--- config.mk ---
export PLATFORM = ihp-sg13g2
export DESIGN_NAME = pipeline_hazard_ctrl
export DESIGN_NICKNAME = d
export VERILOG_FILES = /design/src/rtl/pipeline_hazard_ctrl.sv
export SDC_FILE = /design/constraint.sdc
export NUM_CORES = 1
export LEC_CHECK = 0
export BUFFER_PORTS_ARGS = -buffer_cell sg13g2_buf_2
export CAP_MARGIN = 0
export CORE_AREA = 20 20 83 86
export CTS_BUF_LIST = sg13g2_buf_8
export DETAILED_ROUTE_END_ITERATION = 8
export DIE_AREA = 0 0 103 106
export PLACE_DENSITY = 0.36
export SYNTH_ARGS = -nofsm -noshare
export SYNTH_HDL_FRONTEND = slang
export SYNTH_SLANG_ARGS = --single-unit
--- constraint.sdc ---
create_clock -name clk -period 0.8 [get_ports clk]
set_input_delay 0.16 -clock clk [delete_from_list [all_inputs] [get_ports clk]]
set_output_delay 0.16 -clock clk [all_outputs]
set_load 0.1 [all_outputs]
--- src/rtl/pipeline_hazard_ctrl.sv ---
// rtl/pipeline_hazard_ctrl.sv - stall/flush sequencer for the 5-stage RV32I pipeline (optional HAZARD_PERF_CNT_EN counters)
module pipeline_hazard_ctrl #(
  parameter int REG_W = 5,
  parameter int CNT_W = 32
) (
  input  logic             clk,
  input  logic             rst,
  input  logic             imem_resp_i,
  input  logic             dmem_req_i,
  input  logic             dmem_resp_i,
  input  logic             ID_EX_mem_read_i,
  input  logic [REG_W-1:0] ID_EX_rd_i,
  input  logic [REG_W-1:0] IF_ID_rs1_i,
  input  logic [REG_W-1:0] IF_ID_rs2_i,
  input  logic             redirect_i,
  output logic             pc_load_o,
  output logic             IF_ID_load_o,
  output logic             ID_EX_load_o,
  output logic             EX_MEM_load_o,
  output logic             MEM_WB_load_o,
  output logic             IF_ID_flush_o,
  output logic             ID_EX_flush_o,
  output logic             squash_o
`ifdef HAZARD_PERF_CNT_EN
  ,
  output logic [CNT_W-1:0] stall_cycles_o,
  output logic [CNT_W-1:0] flush_cnt_o,
  output logic [CNT_W-1:0] lu_cnt_o
`endif
);

  typedef enum logic {S_RUN, S_DISCARD} state_t;

  state_t r_state;
  state_t w_next;
  logic   w_dstall;
  logic   w_istall;
  logic   w_lu_haz;
  logic   w_lu_take;

  assign w_dstall = dmem_req_i & ~dmem_resp_i;
  assign w_istall = ~imem_resp_i;
  // x0 is never a real producer, so a load to x0 cannot create a hazard
  assign w_lu_haz = ID_EX_mem_read_i & (ID_EX_rd_i != '0) &
                    ((ID_EX_rd_i == IF_ID_rs1_i) | (ID_EX_rd_i == IF_ID_rs2_i));

  // State register: RUN after reset
  always_ff @(posedge clk) begin
    if (rst) r_state <= S_RUN;
    else     r_state <= w_next;
  end

  // Next state and stage enables, decoded from state and live handshakes
  always_comb begin
    w_next        = r_state;
    pc_load_o     = 1'b0;
    IF_ID_load_o  = 1'b0;
    ID_EX_load_o  = 1'b0;
    EX_MEM_load_o = 1'b0;
    MEM_WB_load_o = 1'b0;
    IF_ID_flush_o = 1'b0;
    ID_EX_flush_o = 1'b0;
    squash_o      = 1'b0;
    w_lu_take     = 1'b0;
    if (rst) begin
      IF_ID_flush_o = 1'b1;
      ID_EX_flush_o = 1'b1;
      w_next        = S_RUN;
    end else begin
      case (r_state)
        S_RUN: begin
          if (w_dstall) begin
            // full freeze; a pending redirect stays parked in EX
          end else if (redirect_i) begin
            pc_load_o     = 1'b1;
            IF_ID_load_o  = 1'b1;
            ID_EX_load_o  = 1'b1;
            EX_MEM_load_o = 1'b1;
            MEM_WB_load_o = 1'b1;
            IF_ID_flush_o = 1'b1;
            ID_EX_flush_o = 1'b1;
            // a fetch still in flight belongs to the wrong path
            if (w_istall) w_next = S_DISCARD;
          end else if (w_istall) begin
            // freeze until the fetch returns
          end else if (w_lu_haz) begin
            ID_EX_load_o  = 1'b1;
            EX_MEM_load_o = 1'b1;
            MEM_WB_load_o = 1'b1;
            ID_EX_flush_o = 1'b1;
            w_lu_take     = 1'b1;
          end else begin
            pc_load_o     = 1'b1;
            IF_ID_load_o  = 1'b1;
            ID_EX_load_o  = 1'b1;
            EX_MEM_load_o = 1'b1;
            MEM_WB_load_o = 1'b1;
          end
        end
        default: begin
          squash_o = 1'b1;
          if (!w_dstall) begin
            // PC already holds the target unless EX redirects again
            pc_load_o     = redirect_i;
            IF_ID_load_o  = 1'b1;
            ID_EX_load_o  = 1'b1;
            EX_MEM_load_o = 1'b1;
            MEM_WB_load_o = 1'b1;
            IF_ID_flush_o = 1'b1;
            ID_EX_flush_o = 1'b1;
            // stale response dropped this cycle; a held response under a data
            // stall is re-presented by the I-side, so leave only when advancing
            if (!redirect_i && imem_resp_i) w_next = S_RUN;
          end
        end
      endcase
    end
  end

`ifdef HAZARD_PERF_CNT_EN
  logic [CNT_W-1:0] r_stall_cnt;
  logic [CNT_W-1:0] r_flush_cnt;
  logic [CNT_W-1:0] r_lu_cnt;
  logic             w_freeze;
  logic             w_redir_acc;

  assign w_freeze    = ~pc_load_o & ~IF_ID_load_o;
  assign w_redir_acc = redirect_i & ~w_dstall;

  // Saturating event counters
  always_ff @(posedge clk) begin
    if (rst) begin
      r_stall_cnt <= '0;
      r_flush_cnt <= '0;
      r_lu_cnt    <= '0;
    end else begin
      if (w_freeze && (r_stall_cnt != '1))    r_stall_cnt <= r_stall_cnt + CNT_W'(1);
      if (w_redir_acc && (r_flush_cnt != '1)) r_flush_cnt <= r_flush_cnt + CNT_W'(1);
      if (w_lu_take && (r_lu_cnt != '1))      r_lu_cnt    <= r_lu_cnt + CNT_W'(1);
    end
  end

  assign stall_cycles_o = r_stall_cnt;
  assign flush_cnt_o    = r_flush_cnt;
  assign lu_cnt_o       = r_lu_cnt;
`else
  logic [CNT_W-1:0] w_unused_cnt;
  assign w_unused_cnt = '0;
`endif

endmodule

==> results of run 1 <==
-- layer usage --
layer | share of wire | routed length (um) | global-route usage
Metal4 | 0 | 0 | 0
Metal3 | 0.42 | 779 | 0.03292
Metal2 | 0.58 | 1086 | 0.05885
Metal5 | 0 | 0 | 0
-- synthesized netlist by cell type (all sizes together) --
| cell type | n | area share |
|---|---|---|
| nor3 | 3 | 0.088 |
| nand2b | 4 | 0.077 |
| nor2b | 1 | 0.019 |
| a21oi | 5 | 0.096 |
| dfrbpq | 1 | 0.10 |
| a22oi | 1 | 0.023 |
| inv | 2 | 0.023 |
| nor2 | 4 | 0.061 |
| or4 | 1 | 0.031 |
| tiehi | 1 | 0.015 |
| xor2 | 10 | 0.31 |
| buf | 2 | 0.031 |
| nand2 | 2 | 0.031 |
| or2 | 1 | 0.019 |
| o21ai | 4 | 0.077 |
-- kinds of logic after synthesis --
group	Yosys count	share of synthesized area
buf+inv	4	0.05364
compound gates	10	0.1953
simple gates	16	0.3257
flops	1	0.1035
other cells	1	0.01533
xor+xnor	10	0.3065
-- power groups by stage --
stage | clock network (mW) | registers (mW) | logic (mW)
2_1_floorplan | 0 | 0.0745 | 0.170
3_3_place_gp | 0 | 0.0749 | 0.353
3_5_place_dp | 0 | 0.0746 | 0.353
4_1_cts | 0 | 0.0745 | 0.373
5_1_grt | 0 | 0.0750 | 0.398
-- placed cells by master, fill, tap and decap left out --
cell type and n:
sg13g2_buf_2 17, sg13g2_xor2_1 10, sg13g2_buf_1 10, sg13g2_buf_16 9
sg13g2_buf_8 5, sg13g2_o21ai_1 4, sg13g2_nor2_1 4, sg13g2_nand2b_1 3
sg13g2_a21oi_2 3, sg13g2_nand2_1 2, sg13g2_nor3_2 2, sg13g2_inv_1 2
sg13g2_a21oi_1 2, sg13g2_nand2b_2 1, sg13g2_a22oi_1 1, sg13g2_or4_1 1
sg13g2_nor3_1 1, sg13g2_or2_2 1, sg13g2_nor2b_1 1, sg13g2_buf_4 1
sg13g2_dfrbpq_1 1, sg13g2_tiehi 1
-- worst max-delay path: stages --
cell and delay [ns]:
sg13g2_buf_16 0.06, sg13g2_or4_1 0.20, sg13g2_o21ai_1 0.16, sg13g2_o21ai_1 0.12, sg13g2_a21oi_2 0.12, sg13g2_buf_16 0.12
-- final cells by class --
class,count,area [um2],area share
timing repair buffer,42,767.5,0.6139
multi-input combinational,36,415.5,0.3324
sequential,1,48.99,0.03919
inverter,2,10.89,0.008708
tie,1,7.258,0.005806
-- stage by stage --
stage	instance area (um2)	hold slack, ns	total power [mW]	utilization	worst slack [ns]
after floorplan	508.0	0.2127	0.2440	-	-0.5675
after global placement	1119	0.4131	0.4276	0.2966	-0.3229
after detailed placement	1119	0.4127	0.4272	0.2966	-0.3150
after CTS	1201	0.4109	0.4474	0.3183	-0.3079
after global routing	1250	0.4414	0.4732	0.3313	-0.3583
final	1250	0.4055	0.4550	0.3313	-0.2922
-- what timing repair did --
item,in CTS,in global routing
setup buffers,0,2
endpoints found under the setup margin,7,8
resized for setup,6,4
pin swaps,3,4
-- worst min path at each step --
stage                             from                  to  slack (ns)
detailed placement  r_state$_SDFF_PP0_  r_state$_SDFF_PP0_        0.41
CTS                 r_state$_SDFF_PP0_  r_state$_SDFF_PP0_        0.41
floorplan                          rst  r_state$_SDFF_PP0_        0.21
global route        r_state$_SDFF_PP0_  r_state$_SDFF_PP0_        0.44
global placement    r_state$_SDFF_PP0_  r_state$_SDFF_PP0_        0.41
finish              r_state$_SDFF_PP0_  r_state$_SDFF_PP0_        0.41
==> results by stage, run 1 <==
Outcome:
- The run finished, with violations left.
- The final reports fail on setup timing.

Yosys:
- The sequential share of the synthesized area is 0.1035.
- The synthesis warning total is 1.
- In this run the mean area of a mapped cell was 11.28 um2.
- In this run, distinct cell masters in the synthesized netlist total 16.
- When the netlist entered floorplanning its net count stood at 64.
- Summing every instance area after synthesis gives 473.6 um2.
- Synthesis produced 42 cells.
- In this run, synthesis produced a sequential element count of 1.

Timing:
- The maximum clock frequency is 0.9156 GHz.
- The final critical-path setup slack is -0.2922 ns.
- The worst path in the final design needs a cycle of 1.092 ns, including I/O delays and setup.
- The count of final hold-check violations is 0.
- The count of final setup violators is 7.
- Setup repair after global routing could not meet its margin everywhere.
- The final number of max-transition violations is 0.
- The max-fanout violation count came to 0.
- The worst slew margin relative to its limit is 0.9360.
- The share of the clock period used by the worst path is 1.365.
- The summed negative setup slack over all endpoints is -0.9327 ns.
- Across the routed clock network, the largest skew measured is 0 ns.
- At the pin with the least slew margin, the transition time is 0.1606 ns.

Setup path:
- The worst setup path is of the in -> out kind.
- Along the worst path, the maximum fanout reaches 3.
- STA classifies the critical path endpoint as a primary output.
- The last element of the critical path is pc_load_o.
- The data required time of the worst path is 0.64 ns.
- The reg-to-reg critical path endpoint is r_state$_SDFF_PP0_.
- The setup check on the worst reg-to-reg path leaves a slack of 0.19 ns.
- The startpoint type of the worst setup path is an input pin.
- The startpoint of the lowest-slack register-to-register path is r_state$_SDFF_PP0_.
- For the worst setup path, the data arrival time is 0.93 ns.
- The startpoint of the worst setup timing path is ID_EX_rd_i[0].
- The worst reg2reg path depth is 4.

Route:
- In the routed design, unresolved DRC markers number 0.
- The remaining number of nets flagged by the antenna check after routing is 0.
- The per-cell via count in the routed design is 4.768.
- The total number of vias is 391.
- The final wirelength is 1865 um.
- The violation count after the first detailed-route iteration is 8.
- Dividing the detail-routed wire length by the instance count gives 22.74 um.
- The pre-antenna-repair detailed-routing pass consisted of 2 iterations.

Placed design:
- The post-placement cell count is 81.
- Input and output buffers added on the ports amount to 29.
- The post-detailed-placement half-perimeter wirelength is 1650 um.
- At the end of routability-driven placement, the weighted congestion stood at 0.5333.

Layout:
- The total of fill cells in the finished design is 258.
- The net count of the finished layout is 106.
- Of the cells placed in the final design, the portion with a size suffix greater than 1 is 0.4756.
- The largest registers in the layout are r_state: 1 flops.
- The number of antenna diodes in the final layout is 0.
- r_state holds more flip-flops than any other register.
- The number of flip-flops under the largest register name is 1.
- Relative to the synthesized area, the layout overhead comes to 164.0%.
- The post-layout instance count excluding filler cells is 82.

Floorplan:
- The floorplan step defined a core boundary enclosing 0.003774 mm2.
- The starting utilization of the core area is 0.1255.
- After floorplanning, the core was divided into 16 placement rows.
- The top-level I/O count is 30.
- The die is 106 um tall.
- The width of the chip is 103 um.
- The die outline area is 0.01092 mm2.
- The total number of tap cells is 0.

Power:
- Per report_power, the top consumer among the power groups is combinational cells.
- Of the total power, the share spent switching nets is 0.3912.
- The power attributed to sequential cells is 0.0745 mW.
- Of the total power, registers draw 0.164.
- The logic gate share of total power is 0.836.
- The internal power of the cells totals 0.2768 mW.
- The leakage power is 172.8 nW.
- The power drawn by the combinational cells is 0.380 mW.
- IR analysis of the VDD net gives a maximum drop of 2.591 mV.
- The switching power is 0.1780 mW.
- Dividing total power by cell area gives a power density of 363.9 mW/mm2.

Global routing:
- The overflow left after global routing is 0.
- The initial antenna violation count was 0.
- The via count of the first global-routing pass is 418.
- The global routing usage summed across all routing layers is 0.02196.
- The wire length of the first global-routing pass is 2671 um.
- Entering global routing, the biggest net connects 6 pins.

Worst hold path:
- Along the worst hold path, the cell count comes to 3.
- The tightest min-delay check is of the reg -> reg type.

Flow run:
- Across the run, the number of max-cap violations was 0.

Clock tree:
- The number of hold buffers added after cts is 0.
- Clock-pin slew was measured on the worst setup and hold paths at 0 ns.
- The clock latency reported for the late side of the worst-skew pair is 0 ns.
Note: power is estimated with default switching activity, not from simulation.
==> run 2: changes to the inputs <==
==> constraint.sdc (replaced) <==
create_clock -name clk -period 1.2 [get_ports clk]
set_input_delay 0.24 -clock clk [delete_from_list [all_inputs] [get_ports clk]]
set_output_delay 0.24 -clock clk [all_outputs]
set_load 0.1 [all_outputs]
==> run 2 against run 1 <==
Effect of this change:
- the run still ends with setup timing unresolved
- critical path depth stayed put
- sequential cell count unchanged
- final cell count shrank 13%
- sequential share of layout area rose by 1.2 points
- via count down 15%
- die area is the same
- register-to-register slack improved by 0.46 ns
- first-iteration DRC count is 63% lower
- core utilization decreased by 7.9 points
- critical path type unchanged
- critical endpoint unchanged
==> results by stage, run 2 (synthesis gave the netlist of run 1 again) <==
Timing:
- The count of final setup violators is 3.
- The count of final hold-check violations is 0.
- The final number of max-transition violations is 0.
- For this run, the top clock speed supported by timing is 0.8016 GHz.
- Measured against its own limit, the worst slew margin works out to 0.9133.
- The final critical-path setup slack is -0.04749 ns.
- The max-fanout violation count is 0.
- The time the final worst path needs with I/O delays and setup is 1.247 ns.
- Clock skew on the completed layout was measured at 0 ns.
- Setup repair after global routing could not meet its margin everywhere.
- Of the available clock period, the critical path in the final layout requires 1.040.
- The actual transition at the worst max-transition pin is 0.2174 ns.

Route:
- The routed design has 1687 um of wire.
- The final routed wire length divided by cell count is 23.76 um.
- The violation count after the first detailed-route iteration is 3.
- The count of nets left with antenna violations once routing finished came out at 0.
- The first detailed-routing pass ran for 2 iterations.
- The total number of vias is 333.
- Using the TritonRoute via totals, the vias-per-cell ratio works out to 4.690.
- For this run, design rule violations remaining after detail routing come to 0.

Clock tree:
- At the later pin of the worst-skew pair, clock insertion delay measures 0 ns.
- Post-CTS timing repair inserted 0 buffers for setup.
- The clock edge transition at the registers on the reported setup and hold paths is 0 ns.
- After clock tree synthesis, the flow added hold-fix buffers numbering 0.

Layout:
- The number of flip-flops under the largest register name was 1.
- Fill cells in the final layout number 277.
- The most common cell after layout, fill and taps aside is sg13g2_buf_2.
- Relative to the synthesized area, the layout overhead comes to 100.8%.
- 0 antenna diodes ended up in the layout.
- The net count of the finished layout is 95.
- The share of the core filled with cells is 0.2519.
- Ranked by flip-flop count, first place goes to r_state.
- The top cell types in the final layout, fill and taps aside, are sg13g2_buf_2 (23), sg13g2_xor2_1 (10), sg13g2_buf_16 (5).
- The layout cell share with drive strength beyond 1 is 0.4930.
- The largest registers in the layout are r_state: 1 flops.

Power:
- The power after layout is 0.2453 mW.
- The power attributed to sequential cells is 0.0501 mW.
- The top contributor to total power is combinational cells.
- The leakage power is 184.3 nW.
- The power density normalized to cell area is 258.0 mW/mm2.
- Per report_power, the Combinational row totals 0.195 mW.
- The worst voltage drop across the vdd grid is 1.643 mV.
- In this run the power spent charging and discharging nets is 0.1089 mW.
- The internal power of the cells totals 0.1362 mW.
- The logic gate share of total power is 0.795.
- Of the total power, registers draw 0.204.
- Of the total power, the share spent switching nets is 0.4441.

Setup path:
- STA classifies the critical path startpoint as an input pin.
- The critical path in this run is classified as in -> out.
- Data on the critical path is required at its endpoint by 0.96 ns.
- The peak fanout along the critical path is 3.
- STA classifies the critical path endpoint as a primary output.
- The arrival time at the worst endpoint is 1.01 ns.

Placed design:
- The post-detailed-placement half-perimeter wirelength is 1551 um.
- Buffers placed on the I/O ports in this run total 29.
- The congestion estimate from routability-driven global placement came to 0.5349.
- OpenSTA, run right after detailed placement, puts the worst setup slack at -0.06639 ns.

Floorplan:
- The die covers 0.01092 mm2.
- 30 I/O pins were placed.
- The core region is 0.003774 mm2.
- Row generation in the floorplan step produced 16 rows.
- The initial utilization of the core area, before any placement, comes to 0.1255.
- The flow inserted 0 tap cells.
- The die is 103 um wide.
- The die is 106 um tall.

Global routing:
- Entering global routing, the biggest net connects 7 pins.
- The via count of the first global-routing pass is 374.
- The initial antenna violation count is 0.
- The wire length of the first global-routing pass is 2390 um.
- The overflow left after global routing is 0.
- The global routing usage summed across all routing layers is 0.01984.

Flow run:
- The count of maximum capacitance violations is 0.

Worst hold path:
- The min-delay analysis places its worst path in the category reg -> reg.

Outcome:
- The final reports fail on setup timing.
- The flow ran to the end, but the final reports show violations.
[run 2: changes by cell type in the layout (fill, tap and decap cells not counted), moves of 4 or more]
cell,change
sg13g2_buf_8,-4
sg13g2_buf_16,-4
sg13g2_buf_1,-8
sg13g2_buf_2,+6
[run 2: timing repair]
item,CTS,global route
gates resized for setup,4,1
pin swaps,5,8
endpoints found under the setup margin,3,3
[run 2: layer usage]
layer | wire length (um) | global-route usage | vias up
Metal5 | 0 | 0 | -
Metal4 | 0 | 0 | 0
Metal3 | 738 | 0.03028 | 0
Metal2 | 949 | 0.05241 | 136
Metal1 | - | - | 197
[run 2: worst paths after layout]
path	start	to	slack (ns)	cells after the start
worst min register to register	r_state$_SDFF_PP0_	r_state$_SDFF_PP0_	0.34	2
worst max register to register	r_state$_SDFF_PP0_	r_state$_SDFF_PP0_	0.65	3
worst min-delay path	r_state$_SDFF_PP0_	r_state$_SDFF_PP0_	0.34	2
worst max-delay path	ID_EX_rd_i[4]	pc_load_o	-0.05	6
[run 2: power by group through the flow]
| stage | clock network, mW | registers (mW) | logic, mW |
|---|---|---|---|
| detailed placement | 0 | 0.0501 | 0.183 |
| global route | 0 | 0.0502 | 0.205 |
| global placement | 0 | 0.0502 | 0.184 |
| CTS | 0 | 0.0501 | 0.194 |
| floorplan | 0 | 0.0497 | 0.113 |
[run 2: final cells by class]
cell class | count | area (um2) | share of cell area
tie | 1 | 7.258 | 0.007634
inverter | 2 | 10.89 | 0.01145
sequential | 1 | 48.99 | 0.05153
timing repair buffer | 31 | 473.6 | 0.4981
multi-input combinational | 36 | 410.1 | 0.4313
[run 2: worst max-delay path, stage by stage]
cell,delay (ns)
sg13g2_buf_16,0.06
sg13g2_or4_1,0.20
sg13g2_o21ai_1,0.15
sg13g2_o21ai_1,0.12
sg13g2_a21oi_2,0.12
sg13g2_buf_16,0.12
[run 2: through the flow]
step           hold WS, ns  cell area [um2]  cells  setup TNS [ns]
4_1_cts             0.3488            929.0     71         -0.1614
6_report            0.3423            950.7     71         -0.1042
3_5_place_dp        0.3493            863.7     71         -0.1802
3_3_place_gp        0.3515            863.7     71         -0.2299
2_1_floorplan       0.2927            508.0     42         -0.8475
5_1_grt             0.3736            950.7     71         -0.3032
==> run 3: changes to the inputs <==
--- a/config.mk
+++ b/config.mk
@@ -5,13 +5,15 @@
 export SDC_FILE = /design/constraint.sdc
 export NUM_CORES = 1
 export LEC_CHECK = 0
+export ABC_AREA = 1
 export BUFFER_PORTS_ARGS = -buffer_cell sg13g2_buf_2
 export CAP_MARGIN = 0
 export CORE_AREA = 20 20 83 86
 export CTS_BUF_LIST = sg13g2_buf_8
 export DETAILED_ROUTE_END_ITERATION = 8
 export DIE_AREA = 0 0 103 106
-export PLACE_DENSITY = 0.36
+export MAX_ROUTING_LAYER = Metal4
+export PLACE_DENSITY = 0.38
 export SYNTH_ARGS = -nofsm -noshare
 export SYNTH_HDL_FRONTEND = slang
 export SYNTH_SLANG_ARGS = --single-unit
==> run 3 against run 2 <==
Effect of this change:
- the flow still finishes with violations (setup timing)
- sequential share of layout area fell by 0.67 points
- core utilization rose by 3.7 points
- highest routed layer unchanged
- setup slack improved by 0.025 ns
- sequential cell count did not move
- first-iteration DRC count rose to 4.0 times the previous value
- wire length rose by 4.9%
==> results by stage, run 3 <==
Timing:
- The worst pin sits at a relative slew slack of 0.9111.
- For the finished layout, the period the worst path requires is 1.222 ns.
- The final number of max-transition violations was 0.
- Static timing analysis puts the maximum clock frequency at 0.8180 GHz.
- The maximum clock skew at final layout is 0 ns.
- Setup repair after global routing could not meet its margin everywhere.
- The share of the clock period used by the worst path is 1.019.
- The count of final hold-check violations is 0.
- Setup violations remaining at the end of the flow were counted as 2.
- The actual transition at the worst max-transition pin is 0.2229 ns.
- The summed negative setup slack over all endpoints is -0.04121 ns.
- The max-fanout violation count is 0.
- Across all setup checks in the final design, the least slack found is -0.02247 ns.

Global routing:
- The maximum number of pins on one net before global-route repair is 7.
- The overflow left after global routing is 0.
- The initial antenna violation count was 0.
- The first global-routing pass estimated 2757 um of wire.
- The via count of the first global-routing pass was 424.
- The global routing usage summed across all routing layers is 0.03181.

Layout:
- The layout cell share with drive strength beyond 1 is 0.5926.
- The sequential cell area is 48.99 um2.
- The library cells used most frequently in the layout, excluding fill and tap cells, are sg13g2_buf_2 (20), sg13g2_nand2_2 (8), sg13g2_xnor2_1 (7).
- The register name with the most flops is r_state.
- The largest registers in the layout are r_state: 1 flops.
- The library cell used most frequently in the layout, excluding fill and tap cells, is sg13g2_buf_2.
- The share of the core filled with cells is 0.2894.
- The repair_antennas step left the layout with diodes totalling 0.
- The number of flip-flops under the largest register name came to 1.
- The area growth from synthesis to layout is 109.0%.
- The total of fill cells in the finished design is 269.
- The layout net count is 105.
- The multi-input combinational cells in the finished layout cover a total of 459.0 um2.

Yosys:
- The most area-hungry cell type in the Yosys netlist is sg13g2_xnor2_1.
- The net count after synthesis is 73.
- For this run, the number of Yosys warnings is 1.
- Sorting the synthesized cells by how often they occur yields sg13g2_nand2_1 (7), sg13g2_xnor2_1 (7), sg13g2_inv_1 (6), sg13g2_nor2_1 (6).
- The share of synthesized area in the top cell type comes to 0.1944.
- The number of unique standard cell types used by synthesis is 17.
- Counting every instance in the synthesized netlist gives 51.
- Of the synthesized area, sequential elements account for 0.09375.
- The mapped netlist covers 522.5 um2.
- In the synthesized netlist the dominant register cell turns out to be sg13g2_dfrbpq_1.
- A synthesized cell averages 10.25 um2.
- Counting flops and latches in the post-synthesis netlist gives 1.
- Ranked by total cell area, the synthesized netlist is headed by sg13g2_xnor2_1 (19%), sg13g2_nand2_2 (10%), sg13g2_nand2_1 (9.7%).

Power:
- Total power for the finished layout comes to 0.2719 mW.
- The internal power of the cells totals 0.1506 mW.
- The worst-case IR drop observed on VDD is 0.7165 mV.
- The power attributed to sequential cells is 0.0497 mW.
- Summed over all cells, the static leakage comes to 178.0 nW.
- The switching share of total power is 0.4456.
- The power density normalized to cell area is 248.9 mW/mm2.
- For the combinational group, total power comes out at 0.222 mW.
- The switching power is 0.1211 mW.
- The top contributor to total power is combinational cells.
- The sequential power share is 0.183.
- Of the total power, combinational logic draws 0.816.

Setup path:
- Walking the worst path, the cells encountered are buf_16 > xnor2_1 > nand2_1 > nor2_2 > nand2_2 > nand2_2 > nand2_2 > nand2_2 > nand2_2 > nand2_2 > a21oi_2 > buf_16.
- The endpoint class of the critical path is a primary output.
- STA puts the critical path data arrival time at 0.98 ns.
- For this run, the slowest stage of the critical path takes 0.11 ns.
- By startpoint and endpoint, the worst setup path is classified as in -> out.
- The startpoint type of the worst setup path is an input pin.
- The peak fanout along the critical path is 3.
- For flop-to-flop paths, the worst setup slack is 0.55 ns.
- The most numerous cell on the critical path is sg13g2_nand2_2.
- Data on the critical path is required at its endpoint by 0.96 ns.
- For this design, the slowest cell found on the critical path is sg13g2_buf_16.

Flow run:
- Across the run, the number of max-cap violations was 0.

Route:
- The final routed wire length divided by cell count is 21.85 um.
- After detailed routing, the number of remaining DRC violations is 0.
- In this run, the number of DRC markers left after iteration 0 of detailed routing was 12.
- The number of detailed-route iterations in the first pass is 4.
- The remaining number of nets flagged by the antenna check after routing is 0.
- The per-cell via count in the routed design is 4.358.
- The total number of vias is 353.
- The final layout contains routed wiring with a total length of 1770 um.

Floorplan:
- The die covers 0.01092 mm2.
- The floorplan step set the die height to 106 um.
- The total number of tap cells is 0.
- The initial utilization of the core area, before any placement, comes to 0.1385.
- The floorplan row count is 16.
- From left edge to right edge, the die measures 103 um.
- The top-level I/O count is 30.
- The core area is 0.003774 mm2.

Placed design:
- The post-detailed-placement half-perimeter wirelength is 1569 um.
- The final weighted congestion in routability-driven placement is 0.7026.
- The number of port buffers is 29.

Clock tree:
- The number of setup buffers added after CTS is 0.
- The number of hold buffers added after cts is 0.
- Clock-pin slew was measured on the worst setup and hold paths at 0 ns.
- For the worst-skew pair, the clock arrives at the later sink with an insertion delay of 0 ns.

Outcome:
- The run finished, with violations left.
- The checks that failed: setup timing.

Worst hold path:
- The class of the most critical hold timing path is reg -> reg.
## run 3: cell types whose count changed after synthesis, moves of 3 or more
cell | before | now
sg13g2_xnor2_1 | 0 | 7
sg13g2_xor2_1 | 10 | 3
sg13g2_nand2_1 | 2 | 7
sg13g2_nand2_2 | 0 | 5
sg13g2_inv_1 | 2 | 6
sg13g2_nand2b_1 | 4 | 1
## run 3: critical path: cells and delay by family
family                 cells  cell delay, ns
buffers and inverters      2            0.17
AND/OR/NAND/NOR            8            0.40
XOR/XNOR                   1            0.08
AO/OA/AOI/OAI              1            0.09
## run 3: area by class of cell
class	count	share of cell area
inverter	6	0.03322
multi-input combinational	41	0.4203
sequential	1	0.04485
tie	1	0.006645
timing repair buffer	32	0.4950
## run 3: cells by family (layout without fill, tap and decap cells)
group,count (synthesis),in the layout,synth area share
AO/OA/AOI/OAI,8,8,0.1493
flip-flops,1,1,0.09375
XOR/XNOR,10,10,0.2778
AND/OR/NAND/NOR,23,23,0.3750
other,1,1,0.01389
buffers and inverters,8,38,0.09028
## run 3: path summary, 6_finish.rpt
kind / start / depth (start not counted) / end
worst max-delay path: ID_EX_rd_i[0] / 12 / pc_load_o
worst max register to register: r_state$_SDFF_PP0_ / 4 / r_state$_SDFF_PP0_
worst min-delay path: r_state$_SDFF_PP0_ / 2 / r_state$_SDFF_PP0_
worst min register to register: r_state$_SDFF_PP0_ / 2 / r_state$_SDFF_PP0_
## run 3: power groups by stage
stage / registers (mW) / clock network, mW / logic, mW
2_1_floorplan: 0.0492 / 0 / 0.122
3_3_place_gp: 0.0498 / 0 / 0.198
3_5_place_dp: 0.0499 / 0 / 0.199
4_1_cts: 0.0499 / 0 / 0.218
5_1_grt: 0.0501 / 0 / 0.235
## run 3: routing by layer
metal / GRT usage / share of wire / routed length (um) / up-vias
Metal1: - / - / - / 214
Metal5: - / 0 / 0 / -
Metal3: 0.04115 / 0.52 / 918 / 0
Metal2: 0.05057 / 0.48 / 852 / 139
Metal4: 0 / 0 / 0 / 0
## run 3: metrics by stage
step	cells	hold slack, ns	instance area (um2)	setup slack [ns]
after detailed placement	81	0.3633	936.2	-0.08236
after CTS	81	0.3628	1060	-0.04584
after floorplan	51	0.2927	571.5	-0.3587
after global placement	81	0.3498	936.2	-0.08043
final	81	0.3506	1092	-0.02247
after global routing	81	0.3851	1092	-0.1141
## run 3: timing repair
item	4_1_cts	5_1_grt
pin swaps	8	3
setup endpoints to repair	3	3
gates resized for setup	8	4
